[src/rtl/text_line_sequencer.sv]
// Steps through a 16-entry text buffer, strobing one character per frame to a
// glyph renderer exactly when the video counters reach that character's cell.
module text_line_sequencer #(
  parameter logic [9:0] ORIGIN_X = 10'd16,
  parameter logic [9:0] ORIGIN_Y = 10'd32,
  parameter logic       LOOP     = 1'b0
) (
  input  logic       pixclk,
  input  logic       reset,
  input  logic [9:0] CounterX,
  input  logic [9:0] CounterY,
  input  logic       wr_en,
  input  logic [3:0] wr_addr,
  input  logic [5:0] wr_chr,
  input  logic [4:0] len,
  input  logic       start,
  input  logic       charDone,
  output logic [5:0] chr,
  output logic       drCh,
  output logic       busy,
  output logic       done
);

  localparam int unsigned COORD_W = 10;
  localparam int unsigned CHR_W   = 6;
  localparam int unsigned IDX_W   = 4;
  localparam int unsigned LEN_W   = 5;
  localparam int unsigned DEPTH   = 16;
  localparam int unsigned CELL_SH = 3;

  localparam logic [2:0] S_IDLE      = 3'd0;
  localparam logic [2:0] S_ARM       = 3'd1;
  localparam logic [2:0] S_STROBE    = 3'd2;
  localparam logic [2:0] S_WAIT_DONE = 3'd3;
  localparam logic [2:0] S_NEXT      = 3'd4;

  logic [2:0]         state_q, state_d;
  logic [IDX_W-1:0]   idx_q, idx_d;
  logic [LEN_W-1:0]   count_q, count_d;
  logic [CHR_W-1:0]   chr_q, chr_d;
  logic               drch_q, drch_d;
  logic               busy_q, busy_d;
  logic               done_q, done_d;
  logic               char_done_prev_q, char_done_prev_d;
  logic               line_ok_q, line_ok_d;
  logic [CHR_W-1:0]   txt_q [DEPTH];
  logic [CHR_W-1:0]   txt_d [DEPTH];

  logic [LEN_W-1:0]   len_clamped;
  logic [COORD_W-1:0] target_x;
  logic               arm_hit;
  logic               char_rise;
  logic [LEN_W-1:0]   idx_inc;
  logic [CHR_W-1:0]   strobe_chr;

  // Text buffer: writes land on every edge regardless of FSM state.
  always_comb begin
    txt_d = txt_q;
    if (wr_en) txt_d[wr_addr] = wr_chr;
  end

  // Cell geometry, edge detect and write-through selection.
  always_comb begin
    len_clamped = (len > LEN_W'(DEPTH)) ? LEN_W'(DEPTH) : len;
    target_x    = ORIGIN_X + (COORD_W'(idx_q) << CELL_SH);
    arm_hit     = line_ok_q && (CounterY == ORIGIN_Y) &&
                  (CounterX == (target_x - COORD_W'(1)));
    char_rise   = charDone && !char_done_prev_q;
    idx_inc     = LEN_W'(idx_q) + LEN_W'(1);
    strobe_chr  = (wr_en && (wr_addr == idx_q)) ? wr_chr : txt_q[idx_q];
  end

  // Next-state and registered-output logic.
  always_comb begin
    state_d          = state_q;
    idx_d            = idx_q;
    count_d          = count_q;
    chr_d            = chr_q;
    drch_d           = 1'b0;
    busy_d           = busy_q;
    done_d           = 1'b0;
    char_done_prev_d = charDone;
    // A row other than the text row must pass before the next strobe,
    // which limits the renderer to one cell per frame.
    line_ok_d        = line_ok_q | (CounterY != ORIGIN_Y);

    case (state_q)
      S_IDLE: begin
        if (start) begin
          count_d = len_clamped;
          if (len_clamped == LEN_W'(0)) begin
            done_d = 1'b1;
          end else begin
            idx_d   = '0;
            busy_d  = 1'b1;
            state_d = S_ARM;
          end
        end
      end
      S_ARM: begin
        if (arm_hit) begin
          chr_d     = strobe_chr;
          drch_d    = 1'b1;
          line_ok_d = 1'b0;
          state_d   = S_STROBE;
        end
      end
      S_STROBE: begin
        state_d = S_WAIT_DONE;
      end
      S_WAIT_DONE: begin
        if (char_rise) state_d = S_NEXT;
      end
      S_NEXT: begin
        if (idx_inc < count_q) begin
          idx_d   = idx_q + IDX_W'(1);
          state_d = S_ARM;
        end else if (LOOP) begin
          idx_d   = '0;
          state_d = S_ARM;
        end else begin
          busy_d  = 1'b0;
          done_d  = 1'b1;
          state_d = S_IDLE;
        end
      end
      default: begin
        state_d = S_IDLE;
      end
    endcase
  end

  always_ff @(posedge pixclk) begin
    if (reset) begin
      state_q          <= S_IDLE;
      idx_q            <= '0;
      count_q          <= '0;
      chr_q            <= '0;
      drch_q           <= 1'b0;
      busy_q           <= 1'b0;
      done_q           <= 1'b0;
      char_done_prev_q <= 1'b0;
      line_ok_q        <= 1'b1;
      for (int i = 0; i < DEPTH; i++) txt_q[i] <= '0;
    end else begin
      state_q          <= state_d;
      idx_q            <= idx_d;
      count_q          <= count_d;
      chr_q            <= chr_d;
      drch_q           <= drch_d;
      busy_q           <= busy_d;
      done_q           <= done_d;
      char_done_prev_q <= char_done_prev_d;
      line_ok_q        <= line_ok_d;
      txt_q            <= txt_d;
    end
  end

  assign chr  = chr_q;
  assign drCh = drch_q;
  assign busy = busy_q;
  assign done = done_q;

endmodule

[config.mk]
export PLATFORM = asap7
export DESIGN_NAME = text_line_sequencer
export DESIGN_NICKNAME = d
export VERILOG_FILES = /design/src/rtl/text_line_sequencer.sv
export SDC_FILE = /design/constraint.sdc
export NUM_CORES = 1
export LEC_CHECK = 0
export ABC_AREA = 1
export BUFFER_PORTS_ARGS = -buffer_cell BUFx2_ASAP7_75t_R
export CAP_MARGIN = 20
export CORE_MARGIN = 1.5
export CORE_UTILIZATION = 25
export CORNER = BC
export DETAILED_ROUTE_END_ITERATION = 8
export PLACE_DENSITY_LB_ADDON = 0.3
export SLEW_MARGIN = 0
export SYNTH_ARGS = -nofsm -noshare
export SYNTH_HDL_FRONTEND = slang
export SYNTH_SLANG_ARGS = --single-unit
[constraint.sdc]
# times in ps, capacitances in fF
create_clock -name pixclk -period 290 [get_ports pixclk]
set_clock_uncertainty 20 [all_clocks]
set_input_delay 58 -clock pixclk [delete_from_list [all_inputs] [get_ports pixclk]]
set_output_delay 58 -clock pixclk [all_outputs]
set_load 0.5 [all_outputs]
---- Word-level counts from Yosys, hierarchy flattened ----
Index checks and enable logic that the tools add are counted.
operators by class
  $add $sub $neg .......................... 4
  multipliers ............................. 0
  divide/modulo/power cells ............... 0
  order comparisons ....................... 5
  equal/unequal tests ..................... 14
  shift-type cells ........................ 0
  multiplexer cells ....................... 29
  bitwise gates (word level) .............. 4
  reductions and logical operators ........ 15
operators by type and width
  kind                                                        number
  bitwise mux 96 bit                                          1
  binary-select mux 6 bit (select 4 bit)                      1
  demux 6 bit (select 4 bit)                                  1
  two-way mux 6 bit                                           4
  one-hot mux 3 bit (5 select lines)                          1
  two-way mux 3 bit                                           4
  two-way mux 4 bit                                           3
  != test 2 bit, second input constant                        6
  AND reduction 4 bit                                         3
  == test 10 bit                                              1
  == test 10 x 6 -> 1 bit, second input constant              1
  greater-or-equal comparator 5 bit, second input constant    2
  two-way mux 1 bit                                           10
  != test 10 x 6 -> 1 bit, second input constant              1
  NOT 4 -> 5 bit                                              2
  subtractor 8 x 1 -> 9 bit, second input constant            1
  adder 5 x 7 -> 8 bit, first input constant                  1
  one-hot mux 4 bit (2 select lines)                          1
  == test 3 x 2 -> 1 bit, second input constant               2
  adder 4 x 1 -> 5 bit, second input constant                 1
  > comparator 5 bit, second input constant                   1
  logical AND 1 bit                                           5
  zero test 5 bit                                             1
  less-than comparator 5 x 1 -> 1 bit, second input constant  1
  14 further kinds                                            16
word-level totals
  register bits ........................... 119
  bits in latches ......................... 0
  bits in writable memories ............... 0
  memory bits (read-only) ................. 0
  input port bits ......................... 40
  output and inout port bits .............. 9
  word-level logic and storage cells ...... 96
  memories ................................ 0

---- Logic depth before layout (Yosys ltp) ----
Gate-level depths: netlist of run 1.
  depth after elaboration ................. 6
  depth in mapped cells ................... 11
  gate-level depth less buffers ........... 11

---- Worst setup path before layout of run 1 ----
No wires, ideal clock.
  kind .................................... input-to-reg
  start ................................... input port wr_addr[3]
  end ..................................... register chr_q[0], in the netlist chr[0]
  setup time .............................. 14.0 ps
  arrival ................................. 207.7 ps
  required time ........................... 256.0 ps
  slack ................................... 48.3 ps
  cell stages on the path ................. 9
  path buffers ............................ 1
  path through ............................ BUFx2 > XOR2x2 > AND3x1 > NAND2x1 > INVx2 > NAND2x1 > NAND2x1 > NAND2x1 > AOI21x1
on the way
  longest elaborated chain between the ends .. 3
ends and longest elaborated chain
  what                    RTL line  source
  start: declaration      13        input logic [3:0] wr_addr,
  == test 4 bit           70        strobe_chr = (wr_en && (wr_addr == idx_q)) ? wr_chr : txt_q[idx_q];
  logical AND 1 bit       70
  two-way mux 6 bit       70
  end signal: assignment  149       chr_q <= chr_d;
  end: declaration        40        logic [CHR_W-1:0] chr_q, chr_d;
Every way passes these cells.
A chain may end at the register's enable or synchronous reset.

---- Worst setup path in the final report of run 1 ----
  start ................................... register idx_q[1]
  end ..................................... register chr_q[4], in the netlist chr[4]
on the way
  longest elaborated chain between the ends .. 5
  elaborated cells between the ends (all ways) .. 12
  those cells by class .................... 2 x add/sub; 2 x eq/ne; 4 x mux; 1 x bitwise; 3 x reduce/logical
ends and longest elaborated chain
  what                                                                                 RTL line  source
  start: declaration                                                                   38        logic [IDX_W-1:0] idx_q, idx_d;
  start signal: assignment                                                             147       idx_q <= idx_d;
  adder 5 x 7 -> 8 bit or NOT 4 -> 5 bit (tied branches)                               65, 70
  subtractor 8 x 1 -> 9 bit or binary-select mux 6 bit (select 4 bit) (tied branches)  67, 70
  == test 10 bit or two-way mux 6 bit (tied branches)                                  67, 70
  logical AND 1 bit or two-way mux 6 bit (tied branches)                               66, 70
  AND reduction 2 bit (no line) or two-way mux 6 bit (tied branches)                   -
Several ways; a longest one is shown, not always the timed one. The select of a mux whose other input is x is not followed.

==> results.cfg, run 1 <==
[drt]
ant_nets = 0
via_count = 7003
vias_per_cell = 6.44
drtIter0Drc = 136
drt_first_pass_iters = 4
wl_per_cell_um = 2.03
drc = 0
routed_wl_um = 2210

[finish]
multiInputGateArea_um2 = 59.2
antenna_cells = 0
layout_common_cells = 186 x NAND2x1, 139 x INVx1, 118 x DFFHQNx1
seqCellArea_um2 = 34.7
nets = 965
final_common_cell = NAND2x1
drive_gt1_share_pct = 28.4
area_growth_pct = 11.1
fillers = 1877
finalNonFillerCells = 1087

[power]
ir_worst_vdd_v = 0.00522
p_clk_share_pct = 38.5
power_frac_comb_pct = 29.0
switchingPower_mw = 0.698
p_leak_nw = 79.5
seq_power_share_pct = 32.4
power.internal_mw = 1.46
cellPowerDensity_nw_per_um2 = 18500
swShare_pct = 32.3

[timing]
fmax_ghz = 3.93
grt_setup_unrepaired = no
tns_ps = 0
slew_viol_final = 0
min_period_ps = 255
timing_hold_violations_final = 0
tightestPinTransition_ps = 106
setup_viol_count_final = 0
max_slew_margin_pct = 66.9
min_period_over_period_pct = 87.8

[placement]
placement.io_buffers = 48
dp_hpwl_um = 1570
placed_cells = 1053
gp_congestion = 0.554

[clock_tree]
clkTransAtPathRegs_ps = 11
cts.sinks = 119
cts-root-buf = BUFx4
h-tree-depth = 4
clk-insertion-delay-late_ps = 62
clock_path_buffers = 2
cts-buffers-inserted = 17
cts_resized = 0
cts_setup_buffers = 0
cts_tree = done

[run_status]
run_status = finished, final reports clean

[grt]
grt_pass1_wl_um = 3470
overflow = 0
grt_max_degree = 61
grt_pass1_vias = 6234
grt_usage_pct = 4.94

[yosys]
synth_area_leader_cell = DFFHQNx1
synth.net_count = 933
yosysWarnings = 1
synth.distinct_cells = 33
syn_area_um2 = 105
synth_top_area_share_pct = 33.0
synth_area_leaders = DFFHQNx1 33%, NAND2x1 15%, OA211x2 11%, OAI21x1 8.2%, INVx1 5.8%
synth_cells = 893
yosysSeqAreaShare_pct = 33.0
ys_seq_elements = 119
syn_avg_cell_area_um2 = 0.118

[critical_path]
criticalPathCategory = reg -> reg
r2r_cells = 10
crit_path_end_kind = flop
critPathRequiredTime_ps = 319
worstPathArrival_ps = 283
critical_path.max_fanout = 25
critPathLaunchType = flop
r2r_setup_slack_ps = 35

[floorplan]
start_util_pct = 25.4
coreArea_um2 = 414
dieHeight_um = 23.5
dieArea_um2 = 553
io_pins = 49
row_count = 75
die_w_um = 23.5

[min_path]
min_path_type = in -> reg
hold_depth = 5

[run]
max_cap_viol_count = 0
sequential cells by signal, summed over array words and instances, names as in the netlist, 3 cells and up:
register / cells
chr: 6
idx_q: 4
state_q: 3
count_q: 5
txt_q: 96
metal layers:
metal / wire length, um / part of all wire (%) / track usage, % / vias up
M7: 0 / 0 / 0 / -
M6: 0 / 0 / 0 / 0
M5: 51 / 2.3 / 1.24 / 0
M4: 125 / 5.7 / 1.51 / 28
M3: 960 / 43 / 8.65 / 201
M2: 1070 / 49 / 12.9 / 3840
M1: - / - / - / 2934
cells in the mapped netlist:
cell type,count
BUFx2,45
AOI21x1,50
INVx1,140
OA211x2,100
NOR2x1,53
NAND2x2,3
XOR2x2,6
BUFx12f,1
NOR3x2,1
OAI21x1,74
AO21x1,11
NAND3x1,7
OR2x2,1
BUFx3,7
INVx2,3
AND2x2,36
XNOR2x2,3
NOR3x1,4
BUFx4,1
OA21x2,1
AND3x1,22
BUFx6f,2
NAND3x2,2
AND2x4,1
INVx3,2
NAND2x1,186
NOR2x2,3
AND5x1,4
DFFHQNx1,119
XNOR2x1,1
OR4x1,2
INVx6,1
BUFx4f,1
stage by stage:
step | instance area, um^2 | power (mW) | util, % | setup WS, ps | hold slack [ps]
final | 117 | 2.16 | 28.2 | 35.3 | 10.1
after global routing | 117 | 2.22 | 28.2 | 27.3 | 7.68
after CTS | 117 | 2.17 | 28.2 | 37.3 | 7.51
after detailed placement | 111 | 1.35 | 26.7 | 34.3 | 23.6
after global placement | 111 | 1.35 | 26.7 | 36.8 | 23.4
after floorplan | 105 | 1.28 | - | 48.3 | 19.9
power groups by stage:
stage | clock (mW) | sequential, mW | combinational [mW]
2_1_floorplan | 0 | 0.702 | 0.579
3_3_place_gp | 0 | 0.719 | 0.628
3_5_place_dp | 0 | 0.719 | 0.629
4_1_cts | 0.841 | 0.701 | 0.631
5_1_grt | 0.863 | 0.702 | 0.659
6_report | 0.832 | 0.700 | 0.627
cell type report:
| class | instances | share of cell area, % |
|---|---|---|
| clock buffers | 29 | 5.02 |
| repair buffers | 70 | 5.06 |
| clock inverters | 2 | 0.125 |
| well taps | 150 | 3.75 |
| flip-flops and latches | 119 | 29.7 |
| multi-input cells | 571 | 50.7 |
| inverters | 146 | 5.63 |
worst max-delay path, cell delays in order (launching register included):
cell	delay (ps)
DFFHQNx1	59
INVx2	24
BUFx6f	23
OAI21x1	18
NOR2x1	14
OAI21x1	9
AOI21x1	13
OAI21x1	10
NAND2x1	11
NAND2x1	8
AOI21x1	9
worst paths after layout:
kind                                 from                 endpoint
setup / recovery    idx_q[1]$_SDFFE_PP0P_      chr[4]$_SDFFE_PP0P_
hold / removal                  wr_chr[1]      chr[1]$_SDFFE_PP0P_
setup reg to reg    idx_q[1]$_SDFFE_PP0P_      chr[4]$_SDFFE_PP0P_
hold reg to reg   count_q[4]$_SDFFE_PP0P_  count_q[4]$_SDFFE_PP0P_
timing repair:
action                                  CTS  global route
endpoints found under the hold margin     6             0
hold buffers                              3             0
endpoints found under the setup margin    0             0
logic make-up (layout without fill, tap and decap cells):
logic type	count (synthesis)	after routing	synth area share (%)
flip-flops	119	119	33.0
buffers and inverters	203	247	10.7
AND/OR/NAND/NOR	325	325	28.9
XOR/XNOR	10	10	1.54
AO/OA/AOI/OAI	236	236	25.9
No activity file was read; power rests on OpenSTA's default activity.
==> run 2: changes to the inputs <==
Settings changed: PLACE_DENSITY set to 0.41, PLACE_DENSITY_LB_ADDON 0.3 to unset.
==> run 2 against run 1 <==
Against the previous run:
- final cell count rose by 0.55%
- via count rose by 1.8%
- combinational power rose by 2%
- count of clock-buffer cells in the layout fell by 2
- setup slack got worse by 2.2 ps
- critical path depth did not move
- die area did not move
- highest routed layer unchanged
==> results.cfg, run 2 (same netlist as run 1, synthesis figures left out) <==
[placement]
dp_hpwl_um = 1790
dp_worst_setup_slack_ps = 32.5
gp_congestion = 0.538
placement.io_buffers = 48
dpl-instance-area_um2 = 111

[floorplan]
start_util_pct = 25.4
coreArea_um2 = 414
dieHeight_um = 23.5
row_count = 75
io_pins = 49
dieArea_um2 = 553
die_w_um = 23.5

[timing]
setup_ws_ps = 33.1
min_period_over_period_pct = 88.6
tns_ps = 0
setup_viol_count_final = 0
slew_viol_final = 0
tightestPinTransition_ps = 98.7
timing_hold_violations_final = 0
min_period_ps = 257
grt_setup_unrepaired = no
fmax_ghz = 3.89
max_slew_margin_pct = 69.2

[power]
cellPowerDensity_nw_per_um2 = 19800
switchingPower_mw = 0.749
power.internal_mw = 1.60
seq_power_share_pct = 29.6
p_leak_nw = 81.3
power_frac_comb_pct = 27.2
swShare_pct = 31.8
ir_worst_vdd_v = 0.00548
p_clk_share_pct = 43.2

[drt]
via_count = 7130
drc = 0
wl_m3_um = 1060
wl_m2_um = 1280
vias_per_cell = 6.52
wl_per_cell_um = 2.29
dr_wl_m4_um = 116
ant_nets = 0
top_layer = M5
drt_first_pass_iters = 4
drtIter0Drc = 193
routed_wl_um = 2500

[critical_path]
criticalPathCategory = reg -> reg
critical_path_buf_inv_count = 2
critPathTopFamily = buffers and inverters
crit_cells = 10
critPathRequiredTime_ps = 321
crit_path_end_kind = flop
worstPathArrival_ps = 288
critical_path.max_fanout = 27
slowest_delay_ps = 56
r2r_setup_slack_ps = 33
r2r-end = chr[4]$_SDFFE_PP0P_
crit_slowest_cell = DFFHQNx2
critPathLaunchType = flop
r2r_cells = 10
worstSetupEndpoint = chr[4]$_SDFFE_PP0P_
crit_chain = BUFx6f, BUFx3, AND2x2, NOR2x1, OAI21x1, AOI21x1, OAI21x1, NAND2x1, NAND2x1, AOI21x1
regToRegStartpoint = idx_q[0]$_SDFFE_PP0P_
critPathLaunch = idx_q[0]$_SDFFE_PP0P_

[finish]
drive_gt1_share_pct = 28.8
fin_area_um2 = 119
antenna_cells = 0
nets = 970
largest_reg_flops = 96
utilization_pct = 28.6
layout_common_cells = 186 x NAND2x1, 139 x INVx1, 118 x DFFHQNx1
area_growth_pct = 12.9
final_common_cell = NAND2x1
fillers = 1966
top_register = txt_q

[grt]
grt_usage_pct = 5.59
grt_pass1_vias = 6400
grt_pass1_wl_um = 3820
grt_max_degree = 51
overflow = 0

[min_path]
hold_depth = 5
min_path_type = in -> reg

[clock_tree]
cts-buffers-inserted = 17
h-tree-depth = 4
cts_setup_buffers = 0
clk-insertion-delay-late_ps = 65
cts.sinks = 119
cts-root-buf = BUFx4
cts_tree = done
clock_path_buffers = 2
clkTransAtPathRegs_ps = 12

[run]
max_cap_viol_count = 0

[run_status]
run_status = finished, final reports clean
## run 2: changes by cell type in the layout (fill, tap and decap cells not counted), moves of 2 or more
cell | previous run | this run
BUFx6f | 9 | 6
BUFx3 | 10 | 18
INVx5 | 0 | 2
BUFx4f | 3 | 0
BUFx24 | 1 | 6
BUFx12 | 7 | 4
## run 2: worst register-to-register path, stage delays in order, from the launching register on
cell and delay (ps):
DFFHQNx2 56, BUFx6f 27, BUFx3 44, AND2x2 24, NOR2x1 11, OAI21x1 10, AOI21x1 12, OAI21x1 11
NAND2x1 11, NAND2x1 8, AOI21x1 9
## run 2: area by class of cell
cell class | instances | area [um^2] | share of cell area, %
Clock inverter | 5 | 0.714 | 0.602
Timing Repair Buffer | 75 | 6.17 | 5.20
Sequential cell | 119 | 34.7 | 29.3
Multi-Input combinational cell | 571 | 59.2 | 49.9
Tap cell | 150 | 4.37 | 3.69
Inverter | 146 | 6.58 | 5.54
Clock buffer | 27 | 6.93 | 5.84
## run 2: timing repair
action / 4_1_cts / 5_1_grt
gates resized for setup: 0 / 0
endpoints found under the hold margin: 8 / 0
hold buffers: 3 / 0
## run 2: how the worst min path moves through the flow
stage | startpoint | slack (ps) | end
4_1_cts | wr_chr[4] | 5 | chr[4]$_SDFFE_PP0P_
3_3_place_gp | count_q[4]$_SDFFE_PP0P_ | 23 | count_q[4]$_SDFFE_PP0P_
5_1_grt | wr_chr[4] | 5 | chr[4]$_SDFFE_PP0P_
3_5_place_dp | count_q[4]$_SDFFE_PP0P_ | 23 | count_q[4]$_SDFFE_PP0P_
2_1_floorplan | count_q[4]$_SDFFE_PP0P_ | 20 | count_q[4]$_SDFFE_PP0P_
6_report | wr_chr[4] | 8 | chr[4]$_SDFFE_PP0P_
## run 2: layer usage
layer / global-route usage (%) / up-vias
M3: 9.57 / 223
M7: 0 / -
M4: 1.43 / 35
M6: 0 / 0
M2: 15.0 / 3927
M5: 1.45 / 0
M1: - / 2945
## run 2: power by group through the flow
stage               logic, mW  clock network [mW]  registers (mW)
floorplan               0.579                   0           0.702
global placement        0.648                   0           0.716
detailed placement      0.646                   0           0.716
CTS                     0.648                1.03           0.697
global route            0.675                1.05           0.698
finish                  0.641                1.02           0.696
## run 2: through the flow
stage               power [mW]  hold slack (ps)  instances
finish                    2.35             8.17       1093
global placement          1.36             22.9       1058
floorplan                 1.28             19.9        893
detailed placement        1.36             22.9       1058
CTS                       2.37             4.74       1093
global route              2.42             5.27       1093
==> run 3: changes to the inputs <==
Settings changed: PLACE_DENSITY 0.41 to 0.42, RECOVER_POWER set to 50.
Clock period 290 ps to 218 ps, I/O delays scaled along.
==> run 3 against run 2 <==
Against the previous run:
- the run now ends with negative setup slack unresolved
- register-to-register slack got worse by 49 ps
- via count increased by 4.0%
- sequential share of layout area decreased by 1.8 points
- combinational power increased by 61%
- sequential cell count unchanged
- power increased by 31%
==> results.cfg, run 3 (same netlist as run 1, synthesis figures left out) <==
[floorplan]
row_count = 75
dieArea_um2 = 553
coreArea_um2 = 414
dieHeight_um = 23.5
start_util_pct = 25.4
io_pins = 49
die_w_um = 23.5

[power]
cellPowerDensity_nw_per_um2 = 24500
ir_worst_vdd_v = 0.00617
p_leak_nw = 90.1
power_mw = 3.09

[timing]
setup_viol_count_final = 14
min_period_over_period_pct = 107
fmax_ghz = 4.27
grt_setup_unrepaired = yes
setup_ws_ps = -16.3
timing_hold_violations_final = 0
max_slew_margin_pct = 45.8
tns_ps = -155
min_period_ps = 234
slew_viol_final = 0
hold-worst-slack_ps = 7.46
tightestPinTransition_ps = 173

[clock_tree]
cts-buffers-inserted = 17
cts.sinks = 119
clock_path_buffers = 2
cts-root-buf = BUFx4
clkTransAtPathRegs_ps = 11
clk-insertion-delay-late_ps = 65
cts_tree = done
h-tree-depth = 4

[drt]
drt_first_pass_iters = 4
ant_nets = 0
drtIter0Drc = 161
vias_per_cell = 6.29
via_count = 7417
drc = 0
wl_per_cell_um = 2.09
routed_wl_um = 2470

[grt]
grt_usage_pct = 5.52
overflow = 0
grt_pass1_wl_um = 3810
grt_pass1_vias = 6667
grt_max_degree = 59

[placement]
dp_hpwl_um = 1790
gp_congestion = 0.527
placement.io_buffers = 48
dp_worst_setup_slack_ps = -17.1

[finish]
antenna_cells = 0
drive_gt1_share_pct = 35.3
largest_reg_flops = 96
top_register = txt_q
seqCellArea_um2 = 34.7
nets = 1056
fillers = 1989
area_growth_pct = 20.1
final_common_cell = NAND2x1
layout_common_cells = 184 x NAND2x1, 140 x INVx1, 117 x DFFHQNx1
utilization_pct = 30.5
multiInputGateArea_um2 = 59.7

[critical_path]
worstPathArrival_ps = 266
worstSetupEndpoint = chr[2]$_SDFFE_PP0P_
critPathLaunch = idx_q[0]$_SDFFE_PP0P_
r2r_setup_slack_ps = -16
critPathLaunchType = flop
criticalPathCategory = reg -> reg
r2r-end = chr[2]$_SDFFE_PP0P_
regToRegStartpoint = idx_q[0]$_SDFFE_PP0P_
critPathRequiredTime_ps = 249
crit_path_end_kind = flop
critical_path.max_fanout = 14
r2r_cells = 10

[min_path]
min_path_type = in -> reg

[run_status]
run_status = complete, but fails checks
violations = negative setup slack

[run]
max_cap_viol_count = 0
## run 3: changes by cell type in the layout (fill, tap and decap cells not counted), moves of 3 or more
| cell | change |
|---|---|
| BUFx2 | +27 |
| BUFx24 | -3 |
| BUFx3 | +38 |
| BUFx4f | +4 |
| BUFx6f | +17 |
| INVx2 | -3 |
| INVx3 | +5 |
## run 3: per-stage QoR
step,area [um^2],std cells
after floorplan,105,893
after global placement,117,1116
after detailed placement,117,1116
after CTS,127,1176
after global routing,126,1179
final,126,1179
## run 3: routing by layer
metal	vias to the layer above	track usage, %	routed length (um)
M7	-	0	0
M6	0	0	0
M5	0	1.54	52
M4	31	1.54	107
M3	198	9.86	1080
M2	4073	14.1	1230
M1	3115	-	-
## run 3: where the power goes
| part | internal [mW] | total [mW] | switching [mW] |
|---|---|---|---|
| sequential | 0.887 | 0.919 | 0.0317 |
| combinational | 0.437 | 1.03 | 0.593 |
| clock | 0.757 | 1.14 | 0.388 |
| total | 2.08 | 3.09 | 1.01 |
## run 3: final cells by class
class,count,area share (%)
sequential,119,27.5
clock inverter,6,0.381
inverter,146,5.23
multi-input combinational,571,47.3
clock buffer,26,4.54
tap,150,3.46
timing repair buffer,161,11.6
## run 3: critical path, stage by stage, from the launching register on
cell and delay (ps):
DFFHQNx2 54, BUFx6f 24, BUFx4f 24, AND2x2 20, NOR2x1 9, OAI21x1 9
AOI21x1 14, OAI21x1 9, NAND2x1 12, NAND2x1 8, AOI21x1 9
## run 3: timing repair
item,CTS,global route
setup buffers,7,2
endpoints found under the hold margin,15,0
cloned,0,1
gates resized for setup,15,1
pin swaps,12,12
setup endpoints to repair,15,17
hold buffers,21,0
## run 3: worst min-delay path by stage
| stage | to | start | slack (ps) | depth (start not counted) |
|---|---|---|---|---|
| 2_1_floorplan | count_q[4]$_SDFFE_PP0P_ | count_q[4]$_SDFFE_PP0P_ | 20 | 1 |
| 3_3_place_gp | count_q[4]$_SDFFE_PP0P_ | count_q[4]$_SDFFE_PP0P_ | 24 | 1 |
| 3_5_place_dp | count_q[4]$_SDFFE_PP0P_ | count_q[4]$_SDFFE_PP0P_ | 24 | 1 |
| 4_1_cts | chr[1]$_SDFFE_PP0P_ | wr_chr[1] | 3 | 6 |
| 5_1_grt | chr[5]$_SDFFE_PP0P_ | wr_chr[5] | 5 | 6 |
| 6_report | chr[5]$_SDFFE_PP0P_ | wr_chr[5] | 7 | 6 |
